File: src/rtl/uart_tx_arbiter_if.sv
// Handshake bundle between the requesters, the transmit arbiter and the UART
// byte sender. The arbiter takes the master side; the slave side is the
// requester/sender environment.
interface uart_tx_arbiter_if #(
   parameter int N_REQ  = 4,
   parameter int DATA_W = 8
);
   logic [N_REQ-1:0]        req;
   logic [N_REQ*DATA_W-1:0] req_data;
   logic [N_REQ-1:0]        ack;
   logic                    tx_start;
   logic [DATA_W-1:0]       tx_data;
   logic                    tx_busy;
   logic                    active;
   logic [2:0]              cur_id;
   logic                    err_timeout;

   modport master (
      input  req, req_data, tx_busy,
      output ack, tx_start, tx_data, active, cur_id, err_timeout
   );

   modport slave (
      output req, req_data, tx_busy,
      input  ack, tx_start, tx_data, active, cur_id, err_timeout
   );
endinterface

File: src/rtl/uart_tx_arbiter.sv
// Round-robin arbiter sharing one UART byte sender among N_REQ requesters.
// A grant latches the winner's byte, pulses ack/tx_start for one cycle, then
// follows the sender's busy flag until the frame completes. A sender that
// never raises busy within BUSY_TIMEOUT cycles is abandoned with err_timeout.
module uart_tx_arbiter #(
   parameter int N_REQ        = 4,
   parameter int DATA_W       = 8,
   parameter int BUSY_TIMEOUT = 16
) (
   input  logic              CLK,
   input  logic              RST_N,
   uart_tx_arbiter_if.master bus
);

   typedef enum logic [1:0] {
      S_IDLE,
      S_START,
      S_WAIT_BUSY,
      S_WAIT_DONE
   } state_t;

   localparam logic [7:0]       TO_LAST  = 8'(BUSY_TIMEOUT - 1);
   localparam logic [2:0]       LAST_RST = 3'(N_REQ - 1);
   localparam logic [N_REQ-1:0] ONE_HOT0 = N_REQ'(1);

   state_t            state_q;
   logic [2:0]        last_q;
   logic [2:0]        cur_id_q;
   logic [7:0]        cnt_q;
   logic [N_REQ-1:0]  ack_q;
   logic              tx_start_q;
   logic              active_q;
   logic              err_q;
   logic [DATA_W-1:0] tx_data_q;

   logic              win_vld_d;
   logic [2:0]        win_id_d;
   logic [DATA_W-1:0] win_data_d;
   int                best_d;

   // Round-robin search: the set req bit at the smallest distance above last wins.
   always_comb begin
      win_vld_d  = 1'b0;
      win_id_d   = '0;
      win_data_d = '0;
      best_d     = N_REQ;
      for (int i = 0; i < N_REQ; i++) begin
         if (bus.req[i] && (((i + N_REQ - 1 - int'(last_q)) % N_REQ) < best_d)) begin
            best_d    = (i + N_REQ - 1 - int'(last_q)) % N_REQ;
            win_vld_d = 1'b1;
            win_id_d  = 3'(i);
         end
      end
      for (int i = 0; i < N_REQ; i++) begin
         if (win_id_d == 3'(i)) begin
            win_data_d = bus.req_data[i*DATA_W +: DATA_W];
         end
      end
   end

   // Arbitration FSM with all outputs registered so ack/tx_start/err are glitch-free.
   always_ff @(posedge CLK or negedge RST_N) begin
      if (!RST_N) begin
         state_q    <= S_IDLE;
         last_q     <= LAST_RST;
         cur_id_q   <= '0;
         cnt_q      <= '0;
         ack_q      <= '0;
         tx_start_q <= 1'b0;
         active_q   <= 1'b0;
         err_q      <= 1'b0;
         tx_data_q  <= '0;
      end else begin
         ack_q      <= '0;
         tx_start_q <= 1'b0;
         err_q      <= 1'b0;
         case (state_q)
            S_IDLE: begin
               // A busy sender (e.g. a frame surviving a reset) blocks any new grant.
               if (win_vld_d && !bus.tx_busy) begin
                  state_q    <= S_START;
                  tx_data_q  <= win_data_d;
                  cur_id_q   <= win_id_d;
                  last_q     <= win_id_d;
                  ack_q      <= ONE_HOT0 << win_id_d;
                  tx_start_q <= 1'b1;
                  active_q   <= 1'b1;
               end
            end
            S_START: begin
               cnt_q   <= '0;
               state_q <= S_WAIT_BUSY;
            end
            S_WAIT_BUSY: begin
               if (bus.tx_busy) begin
                  state_q <= S_WAIT_DONE;
               end else if (cnt_q == TO_LAST) begin
                  // last_q keeps the failed requester so the pointer still moves on.
                  err_q    <= 1'b1;
                  state_q  <= S_IDLE;
                  active_q <= 1'b0;
               end else begin
                  cnt_q <= cnt_q + 8'd1;
               end
            end
            S_WAIT_DONE: begin
               if (!bus.tx_busy) begin
                  state_q  <= S_IDLE;
                  active_q <= 1'b0;
               end
            end
            default: begin
               state_q  <= S_IDLE;
               active_q <= 1'b0;
            end
         endcase
      end
   end

   assign bus.ack         = ack_q;
   assign bus.tx_start    = tx_start_q;
   assign bus.tx_data     = tx_data_q;
   assign bus.active      = active_q;
   assign bus.cur_id      = cur_id_q;
   assign bus.err_timeout = err_q;

endmodule

File: src/flat_wrapper.sv
// flat-port wrapper written by rule: the top's interface ports become plain ports
module uart_tx_arbiter_flat 
#(
   parameter int N_REQ        = 4,
   parameter int DATA_W       = 8,
   parameter int BUSY_TIMEOUT = 16
)
  (CLK, RST_N, bus_req, bus_req_data, bus_tx_busy, bus_ack, bus_tx_start, bus_tx_data, bus_active, bus_cur_id, bus_err_timeout);
  uart_tx_arbiter_if #(.N_REQ(N_REQ), .DATA_W(DATA_W)) bus_i ();
  input  logic CLK;
  input  logic RST_N;
  input wire logic [$bits(bus_i.req)-1:0] bus_req;
  input wire logic [$bits(bus_i.req_data)-1:0] bus_req_data;
  input wire logic [$bits(bus_i.tx_busy)-1:0] bus_tx_busy;
  output wire logic [$bits(bus_i.ack)-1:0] bus_ack;
  output wire logic [$bits(bus_i.tx_start)-1:0] bus_tx_start;
  output wire logic [$bits(bus_i.tx_data)-1:0] bus_tx_data;
  output wire logic [$bits(bus_i.active)-1:0] bus_active;
  output wire logic [$bits(bus_i.cur_id)-1:0] bus_cur_id;
  output wire logic [$bits(bus_i.err_timeout)-1:0] bus_err_timeout;
  assign bus_i.req = bus_req;
  assign bus_i.req_data = bus_req_data;
  assign bus_i.tx_busy = bus_tx_busy;
  assign bus_ack = bus_i.ack;
  assign bus_tx_start = bus_i.tx_start;
  assign bus_tx_data = bus_i.tx_data;
  assign bus_active = bus_i.active;
  assign bus_cur_id = bus_i.cur_id;
  assign bus_err_timeout = bus_i.err_timeout;
  uart_tx_arbiter #(.N_REQ(N_REQ), .DATA_W(DATA_W), .BUSY_TIMEOUT(BUSY_TIMEOUT)) u_core (.CLK(CLK), .RST_N(RST_N), .bus(bus_i));
endmodule
File: config.mk
export PLATFORM = ihp-sg13g2
export DESIGN_NAME = uart_tx_arbiter_flat
export DESIGN_NICKNAME = d
export VERILOG_FILES = /design/src/rtl/uart_tx_arbiter_if.sv /design/src/rtl/uart_tx_arbiter.sv /design/src/flat_wrapper.sv
export SDC_FILE = /design/constraint.sdc
export NUM_CORES = 1
export LEC_CHECK = 0
export BUFFER_PORTS_ARGS = -buffer_cell sg13g2_buf_2
export CAP_MARGIN = 5
export CORE_AREA = 20 20 101 88
export DETAILED_ROUTE_END_ITERATION = 12
export DIE_AREA = 0 0 121 108
export GPL_TIMING_DRIVEN = 0
export PLACE_DENSITY = 0.85
export SYNTH_ARGS = -nofsm -noshare
export SYNTH_HDL_FRONTEND = slang
export SYNTH_SLANG_ARGS = --single-unit
File: constraint.sdc
create_clock -name CLK -period 1.5 [get_ports CLK]
set_input_delay 0.15 -clock CLK [delete_from_list [all_inputs] [get_ports CLK]]
set_output_delay 0.15 -clock CLK [all_outputs]
set_load 0.01 [all_outputs]
# ---- Yosys cells after proc, flatten, opt, wreduce, memory -nomap -nowiden
# Index checks and enable logic that the tools add are counted.
# W data, S select, Z words.
dict set report classes {
  add_sub_neg 5
  magnitude_cmp 4
  n_eq_ne 13
  n_shift 1
  muxes 34
  n_bitwise 4
  n_reduce_logical 18
}
# op n
set op_table {}
lappend op_table {{$lt A3 B32 Y1} 3}
lappend op_table {{$mux W32} 3}
lappend op_table {{$mux W8} 6}
lappend op_table {{$pmux W8 S2} 1}
lappend op_table {{$mux W1} 14}
lappend op_table {{$mux W2} 6}
lappend op_table {{$sub A3 B3 Y4 const A} 3}
lappend op_table {{$add A8 B1 Y8 const B} 1}
lappend op_table {{$eq A2 B2 Y1 const B} 4}
lappend op_table {{$eq A8 B4 Y1 const B} 1}
lappend op_table {{$mux W4} 2}
lappend op_table {{$pmux W2 S4} 1}
lappend op_table {{$reduce_or A2 Y1} 4}
lappend op_table {{$ne A2 B2 Y1 const B} 3}
lappend op_table {{$reduce_and A3 Y1} 2}
lappend op_table {{$logic_and A1 B1 Y1} 5}
lappend op_table {{$reduce_and A5 Y1} 1}
lappend op_table {{$and A1 B1 Y1} 4}
lappend op_table {{$eq A2 B1 Y1 const B} 2}
lappend op_table {{$lt A3 B4 Y1 const B} 1}
lappend op_table {{$ne A2 B1 Y1 const B} 2}
lappend op_table {{$shl A1 B2 Y4 const A} 1}
lappend op_table {{$sub A2 B3 Y4 const A} 1}
lappend op_table {{$logic_not A3 Y1} 1}
lappend op_table {{7 further kinds} 7}
dict set report word_totals {
  ff_bits 31
  inputBits 39
  output_inout_bits 18
  word_cells 88
}

# ---- Longest topological paths before layout
# Gate-level depths: netlist (run 1).
dict set report logic_depth {
  ltp_word 20
  ltp_mapped 7
  ltp_nobuf 5
}

# ---- Worst setup path after synthesis (run 1)
# No wires, ideal clock.
dict set report synth_timing {
  path_type {flip-flop to flip-flop}
  from {reg u_core.cnt_q[0]}
  to {reg u_core.cnt_q[7]}
  setup_ps 127
  arrival_ps 789
  t_required_ps 1373
  setup_slack_ps 585
  path_stages_with_launch 6
  path_buffers 0
  period_less_slack_ps 915
  cell_sequence {dfrbpq_1 > nand4_1 > or3_1 > nor4_1 > a21oi_1 > o21ai_1}
}
dict set report synth_between {
  elab_chain_len 4
  word_cells_on_any_way 7
  classes_between {add/sub (1); eq/ne (2); mux (3); reduce/logical (1)}
}
# item line_no
set synth_lines {}
lappend synth_lines {{start, declared} uart_tx_arbiter.sv:29} ;# logic [7:0] cnt_q;
lappend synth_lines {{start signal, assigned} uart_tx_arbiter.sv:103} ;# cnt_q <= cnt_q + 8'd1;
lappend synth_lines {{$add A8 B1 Y8} uart_tx_arbiter.sv:103}
lappend synth_lines {{$mux W8} uart_tx_arbiter.sv:97} ;# end else if (cnt_q == TO_LAST) begin
lappend synth_lines {{$mux W8} uart_tx_arbiter.sv:95} ;# if (bus.tx_busy) begin
lappend synth_lines {{$pmux W8 S2} uart_tx_arbiter.sv:77} ;# case (state_q)
# Parallel ways exist; a longest one is shown, timed or not. The select of a mux whose other input is x is not followed.
# A chain may end at the register's enable or synchronous reset.

# ---- Worst setup path after layout (run 1)
dict set report layout_timing {
  from {reg u_core.state_q[1]}
  to {reg u_core.tx_data_q[0], in the netlist u_core.bus.tx_data[0]}
}
dict set report layout_between {
  elab_chain_len 2
}
# item line_no
set layout_lines {}
lappend layout_lines {{start, declared} uart_tx_arbiter.sv:26} ;# state_t state_q;
lappend layout_lines {{start signal, assigned} uart_tx_arbiter.sv:64} ;# state_q <= S_IDLE;
lappend layout_lines {{start signal, assigned} uart_tx_arbiter.sv:81} ;# state_q <= S_START;
lappend layout_lines {{start signal, assigned} uart_tx_arbiter.sv:92} ;# state_q <= S_WAIT_BUSY;
lappend layout_lines {{$logic_not A2 Y1} uart_tx_arbiter.sv:77}
lappend layout_lines {{$reduce_and A2 Y1 (no source line)} n/a}
lappend layout_lines {{end signal, assigned} uart_tx_arbiter.sv:82} ;# tx_data_q <= win_data_d;
lappend layout_lines {{end, declared} uart_tx_arbiter.sv:34} ;# logic [DATA_W-1:0] tx_data_q;
# No other way between the ends.

==> results of run 1 <==
-- worst paths after layout --
kind,depth (start not counted),endpoint,startpoint,slack [ps]
worst min-delay path,1,u_core.last_q[1],RST_N,110
worst min register to register,2,u_core.bus.tx_data[3],u_core.bus.tx_data[3],300
worst max register to register,9,u_core.bus.tx_data[0],u_core.state_q[1],140
min in group CLK,3,u_core.bus.tx_data[4],bus_req_data[28],140
max in group asynchronous,3,u_core.bus.ack[1],RST_N,890
worst max-delay path,9,u_core.bus.tx_data[0],u_core.state_q[1],140
-- registers in the layout, indices dropped and copies added (netlist names) --
signal and flops:
u_core.bus.tx_data 8, u_core.bus.err_timeout 1, u_core.state_q 2, u_core.bus.tx_start 1, u_core.bus.cur_id 2, u_core.last_q 2, u_core.bus.active 1, u_core.bus.ack 4
u_core.cnt_q 8
-- routing by layer --
metal | GRT usage [%] | vias to the layer above | share of wire (%)
Metal2 | 17.9 | 654 | 56
Metal1 | - | 783 | -
Metal4 | 0 | 0 | 2.2
Metal3 | 10.2 | 26 | 42
Metal5 | 0 | - | 0
-- power groups by stage --
| stage | clock (mW) | sequential (mW) | combinational, mW |
|---|---|---|---|
| after floorplan | 0 | 1.48 | 0.408 |
| after global routing | 0.452 | 1.48 | 0.808 |
| after detailed placement | 0 | 1.47 | 0.728 |
| after global placement | 0 | 1.46 | 0.688 |
| final | 0.413 | 1.47 | 0.728 |
| after CTS | 0.423 | 1.46 | 0.732 |
-- per-stage QoR --
| stage | setup WS [ps] | utilization, % |
|---|---|---|
| floorplan | 585 | - |
| global placement | 450 | 63.5 |
| detailed placement | 113 | 65.1 |
| CTS | 145 | 67.9 |
| global route | 18.5 | 67.9 |
| finish | 136 | 67.9 |
-- cell usage in the layout, fill, tap and decap left out, types with 2 or more instances in the layout --
master    netlist  layout
inv_2           3       3
buf_1           4      15
nand4_1         2       2
a221oi_1       10      10
inv_1          16      19
nand2_1         7       7
nor2_2          2       2
and2_1          2       2
a21o_1          4       4
nor2b_1         7       7
a21oi_1        11      11
and3_1          5       5
o21ai_1        11      11
buf_2           2      57
or3_1           2       2
nor3_1          6       6
buf_4           1      10
dfrbpq_1       29      29
buf_8           2       2
nor2_1          8       8
nor3_2          4       4
a22oi_1        19      19
nand3_1         5       5
-- cells by family (layout without fill, tap and decap cells) --
logic type	after synthesis	in the layout
buffers and inverters	28	106
and+or+nand+nor	53	53
AOI/OAI and AO/OA	56	56
DFF	29	29
other	1	1
-- final cells by class --
| cell class | instances | area, um2 |
|---|---|---|
| fill | 257 | 1660 |
| sequential | 29 | 1420 |
| multi-input combinational | 109 | 1150 |
| timing repair buffer | 66 | 579 |
| clock buffer | 9 | 131 |
| buffer | 9 | 109 |
| inverter | 19 | 109 |
| clock inverter | 3 | 16.3 |
| tie | 1 | 7.26 |
-- critical path: stages, from the launching register on --
cell and delay, ps:
dfrbpq_1 180, buf_1 150, inv_2 100, nand3_1 60, buf_4 100, buf_1 200
buf_8 130, buf_1 170, a221oi_1 80, a22oi_1 80
==> key figures, run 1 <==
Global routing
  – Largest net degree at the start of global routing: 9
  – Initial antenna violation count: 0
  – Vias in the first global route: between 1500 and 2000
  – First-pass GRT wire length: approximately 9800 um
  – Grt ovf: 0
  – Total GRT Usage: 6.85%

Synth
  – Post-Syn Instances: between 150 and 200
  – Avg Cell Area, Syn: between 15 and 20 um2
  – Seq/Total Area, Yosys: 50.9%
  – Compound-cell area share of the yosys netlist: about 22%
  – Main synth FF type: dfrbpq_1
  – Simple-Gate Fraction of Synth Area: 19.0%
  – Syn. warnings: 1
  – Largest family of logic cells by synthesized area: compound AO/OA/AOI/OAI gates
  – Synthesized net count: just over 200
  – Distinct cells, synth: 28
  – Post-synth top cells: 29 x dfrbpq_1, 19 x a22oi_1, 16 x inv_1
  – Xor and xnor area share after synthesis: 0%
  – Largest area contributor in the netlist: dfrbpq_1
  – Mapped cell area: 2790 um2
  – Post-synthesis mux area share: 0%
  – Synth Register Bits: 29
  – Top-count cell post-synth: dfrbpq_1
  – Area contributors post-synth: dfrbpq_1 51%, a22oi_1 7.4%, a221oi_1 5.2%, a21oi_1 3.6%, o21ai_1 3.6%
  – Share of the synthesized area in the top cell type: 50.9%

Drt
  – Vias post-DR: around 1500
  – DRT Metal2 WL: ~3500 um
  – First drt pass iteration count: 4
  – DR WL Metal4: around 140 um
  – Metal3 WL: between 2000 and 3000 um
  – # DRC: 0
  – Antenna viol nets, final: 0
  – Vias per cell: 5.97
  – DRT Wirelength: 6240 um
  – Drt wl/cell: approximately 25 um
  – Initial DRC Count: slightly above 50

Setup path
  – Worst setup SP type: register
  – CP arrival: approximately 1500 ps
  – Crit path required time: around 1600 ps
  – Setup crit end kind: register
  – CP Class: reg2reg
  – Critical-path maximum fanout: 8

Layout
  – Post-route cell area: about 3500 um2
  – Ant diodes: 0
  – # nets final: between 200 and 300
  – Share of cells above drive strength 1: between 30 and 40%
  – Count of non-filler cells in the finished layout: between 200 and 250
  – Area growth, synth to finish: 26.0%

Clock network
  – TritonCTS clock tree: done
  – CTS Buf Count: 9
  – Resized Gates After CTS: 0
  – H-tree depth: 3
  – Post-CTS Setup Inserts: 0
  – Clock slew at reported path FFs: 40 ps
  – CTS root buf: buf_4
  – Worst-Skew Late Latency: between 200 and 250 ps
  – Max Buffers Root-to-Sink: 2
  – CTS sink cnt: 29
  – # hold bufs at CTS: 0

Hold path
  – Hold crit path type: in2async

Floorplan
  – Tapcells: 0
  – Placement row count: 17
  – Initial Util: 53.9%
  – CORE AREA: ~5200 um2
  – Die area: about 13000 um2
  – IO Pins: 57
  – Die Span Y: between 100 and 150 um
  – Chip Width: 121 um

STA
  – RSZ-0062 raised after global routing: no
  – Max-fanout violation count: 0
  – Final Hold Vio Count: 0
  – Setup TNS after final layout: 0 ps
  – Relative slew slack: between 90% and 100%
  – Setup violators final: 0
  – Final hold slack: 110 ps
  – Final count of pins violating max slew: 0
  – Final period util: 91.0%
  – Fin crit period: around 1400 ps
  – Worst-margin pin slew: roughly 230 ps
  – Fmax: approximately 730 MHz
  – Final setup skew: between 4 and 5 ps

Place
  – Post-place instance area: 3370 um2
  – Final Wtd Congestion: approximately 0.51
  – PortBufs: 55
  – DP HPWL: between 5000 and 6000 um
  – Post-Place Cells: about 230

Power and ir drop
  – Internal power: roughly 1.9 mW
  – Register share of total power: 56.2%
  – Logic pwr share: 27.9%
  – Net Sw Frac: 27.0%
  – Pwr Total: ~2.6 mW
  – Maximum VDD drop: 5350 uV
  – Clock group share of total power: ~16%
  – Psw: approximately 0.7 mW
  – PD cells: 741 nW/um2
  – Leakage Power: 126 nW

Job
  – Max cap viols: 0

Outcome
  – Outcome: finished clean
Power figures use the tool's default switching activity.
==> run 2: changes to the inputs <==
--- a/config.mk
+++ b/config.mk
@@ -5,11 +5,12 @@
 export SDC_FILE = /design/constraint.sdc
 export NUM_CORES = 1
 export LEC_CHECK = 0
-export BUFFER_PORTS_ARGS = -buffer_cell sg13g2_buf_2
+export ABC_AREA = 1
+export BUFFER_PORTS_ARGS = -buffer_cell sg13g2_buf_4
 export CAP_MARGIN = 5
-export CORE_AREA = 20 20 101 88
+export CORE_AREA = 20 20 103 90
 export DETAILED_ROUTE_END_ITERATION = 12
-export DIE_AREA = 0 0 121 108
+export DIE_AREA = 0 0 123 110
 export GPL_TIMING_DRIVEN = 0
 export PLACE_DENSITY = 0.85
 export SYNTH_ARGS = -nofsm -noshare
==> key figures, run 2 <==
Outcome
  – Outcome: finished with violations (was finished clean)
  – Violated checks: setup timing

Layout
  – Post-route cell area: 4390 um2 (was 3520 um2)
  – Commonest non-fill, non-tap cells in the layout: 66 x buf_4, 27 x dfrbpq_1, 25 x buf_1, 24 x inv_1, 24 x nand2_1 (was 57 x buf_2, 29 x dfrbpq_1, 19 x inv_1, 19 x a22oi_1, 15 x buf_1)
  – Count of non-filler cells in the finished layout: 310 (was 245)
  – Ant diodes: 0 (unchanged)
  – Final core utilization: 82.8% (was 67.9%)
  – # nets final: 348 (was 283)
  – Layout fillers: 212 (was 257)
  – Share of cells above drive strength 1: 39.7% (was 32.7%)
  – Most common cell after layout, fill and taps aside: buf_4 (was buf_2)
  – Area growth, synth to finish: 47.3% (was 26.0%)

Clock network
  – Max Buffers Root-to-Sink: 2 (unchanged)
  – Clock slew at reported path FFs: 40 ps (about the same)
  – CTS sink cnt: 29 (unchanged)
  – H-tree depth: 3 (unchanged)
  – CTS Buf Count: 9 (unchanged)
  – Worst-Skew Late Latency: 220 ps (about the same)
  – CTS root buf: buf_4 (unchanged)
  – TritonCTS clock tree: done (unchanged)

Global routing
  – Total GRT Usage: 8.03% (was 6.85%)
  – Initial antenna violation count: 0 (unchanged)
  – First-pass GRT wire length: 11900 um (was 9780 um)
  – Vias in the first global route: 1822 (was 1557)
  – Largest net degree at the start of global routing: 9 (unchanged)
  – Grt ovf: 0 (unchanged)

Power and ir drop
  – Maximum VDD drop: 4790 uV (was 5350 uV)
  – Pwr Total: 3.65 mW (was 2.61 mW)
  – Psw: 1.14 mW (was 0.703 mW)
  – PD cells: 830 nW/um2 (was 741 nW/um2)
  – Logic pwr share: 45.6% (was 27.9%)
  – Internal power: 2.51 mW (was 1.90 mW)
  – Clock group share of total power: 11.6% (was 15.8%)
  – Register share of total power: 42.7% (was 56.2%)
  – Leakage Power: 95.9 nW (was 126 nW)
  – Net Sw Frac: 31.2% (was 27.0%)

Setup path
  – Reg-to-Reg End: u_core.bus.tx_data[1] (was u_core.bus.tx_data[0])
  – R2R setup slack: -90 ps (was 140 ps)
  – Setup crit end kind: register (unchanged)
  – FF-to-FF Start: u_core.last_q[0] (was u_core.state_q[1])
  – CP arrival: 1690 ps (was 1460 ps)
  – Worst setup SP type: register (unchanged)
  – CP Class: reg2reg (unchanged)
  – Crit path required time: 1600 ps (was 1590 ps)
  – Register-to-Register Path Depth: 19 (was 9)
  – Critical-path maximum fanout: 8 (unchanged)

Floorplan
  – Initial Util: 56.2% (was 53.9%)
  – Placement row count: 17 (unchanged)
  – Die Span Y: 110 um (was 108 um)
  – IO Pins: 57 (unchanged)
  – Tapcells: 0 (unchanged)
  – CORE AREA: 5310 um2 (was 5180 um2)
  – Die area: 13500 um2 (was 13100 um2)
  – Chip Width: 123 um (was 121 um)

Drt
  – DR WL Metal4: 423 um (was 139 um)
  – First drt pass iteration count: 4 (unchanged)
  – # DRC: 0 (unchanged)
  – DRT Metal2 WL: 3900 um (was 3500 um)
  – Metal3 WL: 3470 um (was 2600 um)
  – Vias post-DR: 1754 (was 1463)
  – Initial DRC Count: 92 (was 51)
  – DRT Wirelength: 7800 um (was 6240 um)
  – Vias per cell: 5.66 (was 5.97)
  – Drt wl/cell: 25.2 um (was 25.5 um)
  – Antenna viol nets, final: 0 (unchanged)

Place
  – DP HPWL: 5420 um (was 5060 um)
  – PortBufs: 55 (unchanged)
  – Dpl ws: -313 ps (was 113 ps)
  – Post-Place Cells: 277 (was 233)
  – Final Wtd Congestion: 0.604 (was 0.511)
  – Post-place instance area: 3850 um2 (was 3370 um2)

STA
  – Final Hold Vio Count: 0 (unchanged)
  – RSZ-0062 raised after global routing: yes (was no)
  – Setup TNS after final layout: -449 ps (was 0 ps)
  – Worst-margin pin slew: 258 ps (was 226 ps)
  – Fin worst setup slack: -86.7 ps (was 136 ps)
  – Fin crit period: 1590 ps (was 1360 ps)
  – Final count of pins violating max slew: 0 (unchanged)
  – Fmax: 630 MHz (was 733 MHz)
  – Final period util: 106% (was 91.0%)
  – Max-fanout violation count: 0 (unchanged)
  – Final setup skew: 5.09 ps (was 4.11 ps)
  – Setup violators final: 13 (was 0)
  – Final hold slack: 77.2 ps (was 110 ps)
  – Relative slew slack: 89.7% (was 91.0%)

Synth
  – Avg Cell Area, Syn: 14.1 um2 (was 16.7 um2)
  – Post-synth top cells: 30 x nor2_1, 29 x dfrbpq_1, 28 x nand2_1 (was 29 x dfrbpq_1, 19 x a22oi_1, 16 x inv_1)
  – Largest area contributor in the netlist: dfrbpq_1 (unchanged)
  – Distinct cells, synth: 24 (was 28)
  – Synthesized net count: 251 (was 206)
  – Syn. warnings: 1 (unchanged)
  – Top-count cell post-synth: nor2_1 (was dfrbpq_1)
  – Area contributors post-synth: dfrbpq_1 48%, nor2_1 7.3%, nand2_1 6.8%, a21oi_1 6.4%, nor2b_1 5.2% (was dfrbpq_1 51%, a22oi_1 7.4%, a221oi_1 5.2%, a21oi_1 3.6%, o21ai_1 3.6%)
  – Mapped cell area: 2980 um2 (was 2790 um2)
  – Main synth FF type: dfrbpq_1 (unchanged)
  – Synth Register Bits: 29 (unchanged)
  – Share of the synthesized area in the top cell type: 47.6% (was 50.9%)
  – Seq/Total Area, Yosys: 47.6% (was 50.9%)
  – Post-Syn Instances: 212 (was 167)

Job
  – Max cap viols: 0 (unchanged)

Hold path
  – Hold path depth: 2
  – Hold crit path type: in2reg (was in2async)
  – Hold Crit Endpoint: u_core.bus.err_timeout
  – HP Start: bus_tx_busy
==> run 2: worst max path at each step <==
stage,slack [ps],to,from
6_report,-90,u_core.bus.tx_data[1],u_core.last_q[0]
5_1_grt,-190,u_core.bus.cur_id[1],u_core.cnt_q[1]
4_1_cts,-30,u_core.bus.tx_data[1],u_core.last_q[1]
3_5_place_dp,-310,u_core.bus.tx_data[1],u_core.last_q[1]
3_3_place_gp,-10,u_core.bus.tx_data[4],u_core.last_q[1]
2_1_floorplan,160,u_core.bus.cur_id[0],u_core.last_q[0]
==> run 2: critical path, stage by stage (launching register included) <==
cell	delay, ps
dfrbpq_2	210
nand2_2	70
nand2_2	40
nand2_2	50
nor2_2	70
o21ai_1	60
nand2_1	50
nand2_2	70
o21ai_1	50
nand2_1	90
nand2_2	40
nand2_2	50
nand2_2	40
nand2_2	100
buf_8	110
buf_16	70
nand3_1	50
nand2_1	80
nor2_2	80
a21oi_2	70
==> run 2: cell families (layout without fill, tap and decap cells) <==
kind of cell	after synthesis	after routing	share of synthesized area (%)
flip-flops	29	29	47.6
other	1	1	0.243
buffers and inverters	30	128	7.00
AO/OA/AOI/OAI	33	33	10.4
AND/OR/NAND/NOR	118	118	34.2
XOR/XNOR	1	1	0.487
==> run 2: metal layers <==
layer   track usage (%)  vias up  part of all wire [%]
Metal5                0        -                     0
Metal4            0.174        0                   5.4
Metal2             20.0      783                    50
Metal3             12.9       83                    44
Metal1                -      888                     -
==> run 2: area by class of cell <==
cell class | instances | area (um2) | area share (%)
Buffer | 5 | 72.6 | 1.65
Clock buffer | 9 | 131 | 2.97
Clock inverter | 3 | 16.3 | 0.372
Inverter | 24 | 136 | 3.10
Multi-Input combinational cell | 152 | 1440 | 32.7
Sequential cell | 29 | 1420 | 32.4
Tie cell | 1 | 7.26 | 0.165
Timing Repair Buffer | 87 | 1170 | 26.7
==> run 2: power by group through the flow <==
stage / combinational [mW] / sequential, mW / clock [mW]
3_3_place_gp: 1.19 / 1.56 / 0
5_1_grt: 1.81 / 1.58 / 0.466
4_1_cts: 1.50 / 1.55 / 0.428
6_report: 1.66 / 1.56 / 0.424
2_1_floorplan: 0.721 / 1.57 / 0
3_5_place_dp: 1.26 / 1.56 / 0
==> run 2: repair_timing <==
action	CTS	global route
setup endpoints to repair	15	18
pin swaps	14	14
setup buffers	17	6
hold buffers	0	0
resized for setup	25	21
==> run 3: changes to the inputs <==
--- a/config.mk
+++ b/config.mk
@@ -8,11 +8,12 @@
 export ABC_AREA = 1
 export BUFFER_PORTS_ARGS = -buffer_cell sg13g2_buf_4
 export CAP_MARGIN = 5
-export CORE_AREA = 20 20 103 90
+export CORE_AREA = 35 35 117 104
+export CTS_BUF_LIST = sg13g2_buf_4 sg13g2_buf_8
 export DETAILED_ROUTE_END_ITERATION = 12
-export DIE_AREA = 0 0 123 110
+export DIE_AREA = 0 0 152 139
 export GPL_TIMING_DRIVEN = 0
-export PLACE_DENSITY = 0.85
+export PLACE_DENSITY = 0.87
 export SYNTH_ARGS = -nofsm -noshare
 export SYNTH_HDL_FRONTEND = slang
 export SYNTH_SLANG_ARGS = --single-unit
==> key figures, run 3 (same netlist as run 2, synthesis figures left out) <==
Outcome
  – Outcome: finished with violations (unchanged)
  – Violated checks: setup timing (unchanged)

STA
  – Relative slew slack: 90.0% (was 89.7%)
  – Final count of pins violating max slew: 0 (unchanged)
  – Setup TNS after final layout: -1830 ps (was -449 ps)
  – Final Hold Vio Count: 0 (unchanged)
  – Final period util: 115% (was 106%)
  – Worst-margin pin slew: 251 ps (was 258 ps)
  – Fmax: 581 MHz (was 630 MHz)
  – Fin crit period: 1720 ps (was 1590 ps)
  – Max-fanout violation count: 0 (unchanged)
  – Final hold slack: 84.5 ps (was 77.2 ps)
  – Final setup skew: 12.2 ps (was 5.09 ps)
  – RSZ-0062 raised after global routing: yes (unchanged)
  – Fin worst setup slack: -221 ps (was -86.7 ps)
  – Setup violators final: 16 (was 13)

Setup path
  – CP arrival: 1790 ps (was 1690 ps)
  – Setup crit end kind: register (unchanged)
  – R2R setup slack: -220 ps (was -90 ps)
  – Register-to-Register Path Depth: 18 (was 19)
  – Worst path cell trace: nand2_2 -> nand2_2 -> nand2_2 -> nor2_2 -> o21ai_1 -> nand2_1 -> nand2_2 -> o21ai_1 -> nand2_1 -> nand2_2 -> nand2_2 -> nand2_2 -> nand2_2 -> nand3_1 -> buf_8 -> buf_8 -> nand3_1 -> o21ai_1 (was nand2_2 -> nand2_2 -> nand2_2 -> nor2_2 -> o21ai_1 -> nand2_1 -> nand2_2 -> o21ai_1 -> nand2_1 -> nand2_2 -> nand2_2 -> nand2_2 -> nand2_2 -> buf_8 -> buf_16 -> nand3_1 -> nand2_1 -> nor2_2 -> a21oi_2)
  – CP max-delay cell: dfrbpq_2 (unchanged)
  – Worst setup SP type: register (unchanged)
  – Crit path required time: 1570 ps (was 1600 ps)
  – Top delay family on crit path: simple AND/OR/NAND/NOR gates (unchanged)
  – CP Class: reg2reg (unchanged)
  – Most used cell, CP: nand2_2 (unchanged)
  – CP max stage delay: 220 ps (was 210 ps)
  – FF-to-FF Start: u_core.last_q[0] (unchanged)
  – CP bufs+invs: 2 (unchanged)
  – Reg-to-Reg End: u_core.last_q[0] (was u_core.bus.tx_data[1])
  – Critical-path maximum fanout: 5 (was 8)

Floorplan
  – IO Pins: 57 (unchanged)
  – Die Span Y: 139 um (was 110 um)
  – Placement row count: 17 (unchanged)
  – Chip Width: 152 um (was 123 um)
  – Die area: 21100 um2 (was 13500 um2)
  – Tapcells: 0 (unchanged)
  – Initial Util: 56.9% (was 56.2%)
  – CORE AREA: 5240 um2 (was 5310 um2)

Clock network
  – TritonCTS clock tree: done (unchanged)
  – Worst-Skew Late Latency: 220 ps (about the same)
  – Clock slew at reported path FFs: 50 ps (was 40 ps)
  – CTS root buf: buf_4 (unchanged)
  – CTS sink cnt: 29 (unchanged)
  – H-tree depth: 3 (unchanged)
  – CTS Buf Count: 9 (unchanged)
  – Max Buffers Root-to-Sink: 2 (unchanged)
  – # hold bufs at CTS: 0 (unchanged)

Layout
  – Commonest non-fill, non-tap cells in the layout: 65 x buf_4, 33 x buf_1, 26 x dfrbpq_1, 24 x inv_1, 23 x nand2_1 (was 66 x buf_4, 27 x dfrbpq_1, 25 x buf_1, 24 x inv_1, 24 x nand2_1)
  – Area growth, synth to finish: 51.5% (was 47.3%)
  – # nets final: 358 (was 348)
  – Share of cells above drive strength 1: 40.9% (was 39.7%)
  – Most common cell after layout, fill and taps aside: buf_4 (unchanged)
  – Ant diodes: 0 (unchanged)

Drt
  – Initial DRC Count: 147 (was 92)
  – Antenna viol nets, final: 0 (unchanged)
  – Vias per cell: 5.97 (was 5.66)
  – DRT Wirelength: 9840 um (was 7800 um)
  – Drt wl/cell: 30.7 um (was 25.2 um)
  – Vias post-DR: 1911 (was 1754)
  – First drt pass iteration count: 4 (unchanged)
  – # DRC: 0 (unchanged)

Global routing
  – Grt ovf: 0 (unchanged)
  – Largest net degree at the start of global routing: 9 (unchanged)
  – Total GRT Usage: 5.39% (was 8.03%)
  – Initial antenna violation count: 0 (unchanged)
  – First-pass GRT wire length: 12600 um (was 11900 um)
  – Vias in the first global route: 1781 (was 1822)

Power and ir drop
  – Maximum VDD drop: 13500 uV (was 4790 uV)
  – PD cells: 843 nW/um2 (was 830 nW/um2)
  – Leakage Power: 89.4 nW (was 95.9 nW)

Place
  – PortBufs: 55 (unchanged)
  – DP HPWL: 6060 um (was 5420 um)
  – Final Wtd Congestion: 0.579 (was 0.604)

Hold path
  – Hold path depth: 2 (unchanged)
  – HP Start: bus_tx_busy (unchanged)
  – Hold crit path type: in2reg (unchanged)
  – Hold Crit Endpoint: u_core.bus.err_timeout (unchanged)

Job
  – Max cap viols: 0 (unchanged)
-- run 3: repair_timing --
item	4_1_cts	5_1_grt
cloned	0	0
endpoints found under the setup margin	14	20
setup buffers	22	13
pin swaps	20	26
gates resized for setup	23	33
-- run 3: routing by layer --
metal   global-route usage [%]  part of all wire, %  vias to the layer above  wire length, um
Metal5                       0                    0                        -                0
Metal4                   0.103                  8.5                        0              839
Metal3                    9.01                   44                      127             4340
Metal2                    12.8                   47                      871             4660
Metal1                       -                    -                      913                -
-- run 3: where the power goes --
part	switching, mW	total, mW	internal, mW
Combinational	0.932	1.80	0.873
Clock	0.203	0.428	0.225
Sequential	0.122	1.58	1.45
Total	1.26	3.81	2.55
-- run 3: per-stage QoR --
stage | instance area (um2) | setup slack (ps) | utilization (%) | cells | power [mW]
2_1_floorplan | 2980 | 156 | - | 212 | 2.29
3_3_place_gp | 3780 | -13.9 | 72.1 | 267 | 2.76
3_5_place_dp | 3850 | -296 | 73.5 | 277 | 2.83
4_1_cts | 4300 | -16.2 | 82.0 | 310 | 3.47
5_1_grt | 4520 | -313 | 86.2 | 320 | 3.98
6_report | 4520 | -221 | 86.2 | 320 | 3.81
-- run 3: worst max path at each step --
stage                startpoint                     to  slack, ps  cells past startpoint
2_1_floorplan  u_core.last_q[0]   u_core.bus.cur_id[0]        160                     17
3_3_place_gp   u_core.last_q[0]  u_core.bus.tx_data[7]        -10                     18
3_5_place_dp   u_core.last_q[0]  u_core.bus.tx_data[1]       -300                     19
4_1_cts        u_core.last_q[1]   u_core.bus.cur_id[0]        -20                     18
5_1_grt        u_core.last_q[0]   u_core.bus.cur_id[0]       -310                     18
6_report       u_core.last_q[0]       u_core.last_q[0]       -220                     18
-- run 3: worst reg2reg max path, stage by stage, from the launching register on --
cell and delay [ps]:
dfrbpq_2 220, nand2_2 80, nand2_2 40, nand2_2 60, nor2_2 70, o21ai_1 70, nand2_1 50, nand2_2 80
o21ai_1 60, nand2_1 80, nand2_2 50, nand2_2 60, nand2_2 40, nand2_2 120, nand3_1 90, buf_8 90
buf_8 70, nand3_1 140, o21ai_1 110
-- run 3: final cells by class --
type	count	area [um2]
sequential	29	1430
clock buffer	9	131
fill	183	726
tie	1	7.26
clock inverter	3	16.3
multi-input combinational	152	1460
timing repair buffer	98	1280
buffer	4	63.5
inverter	24	136
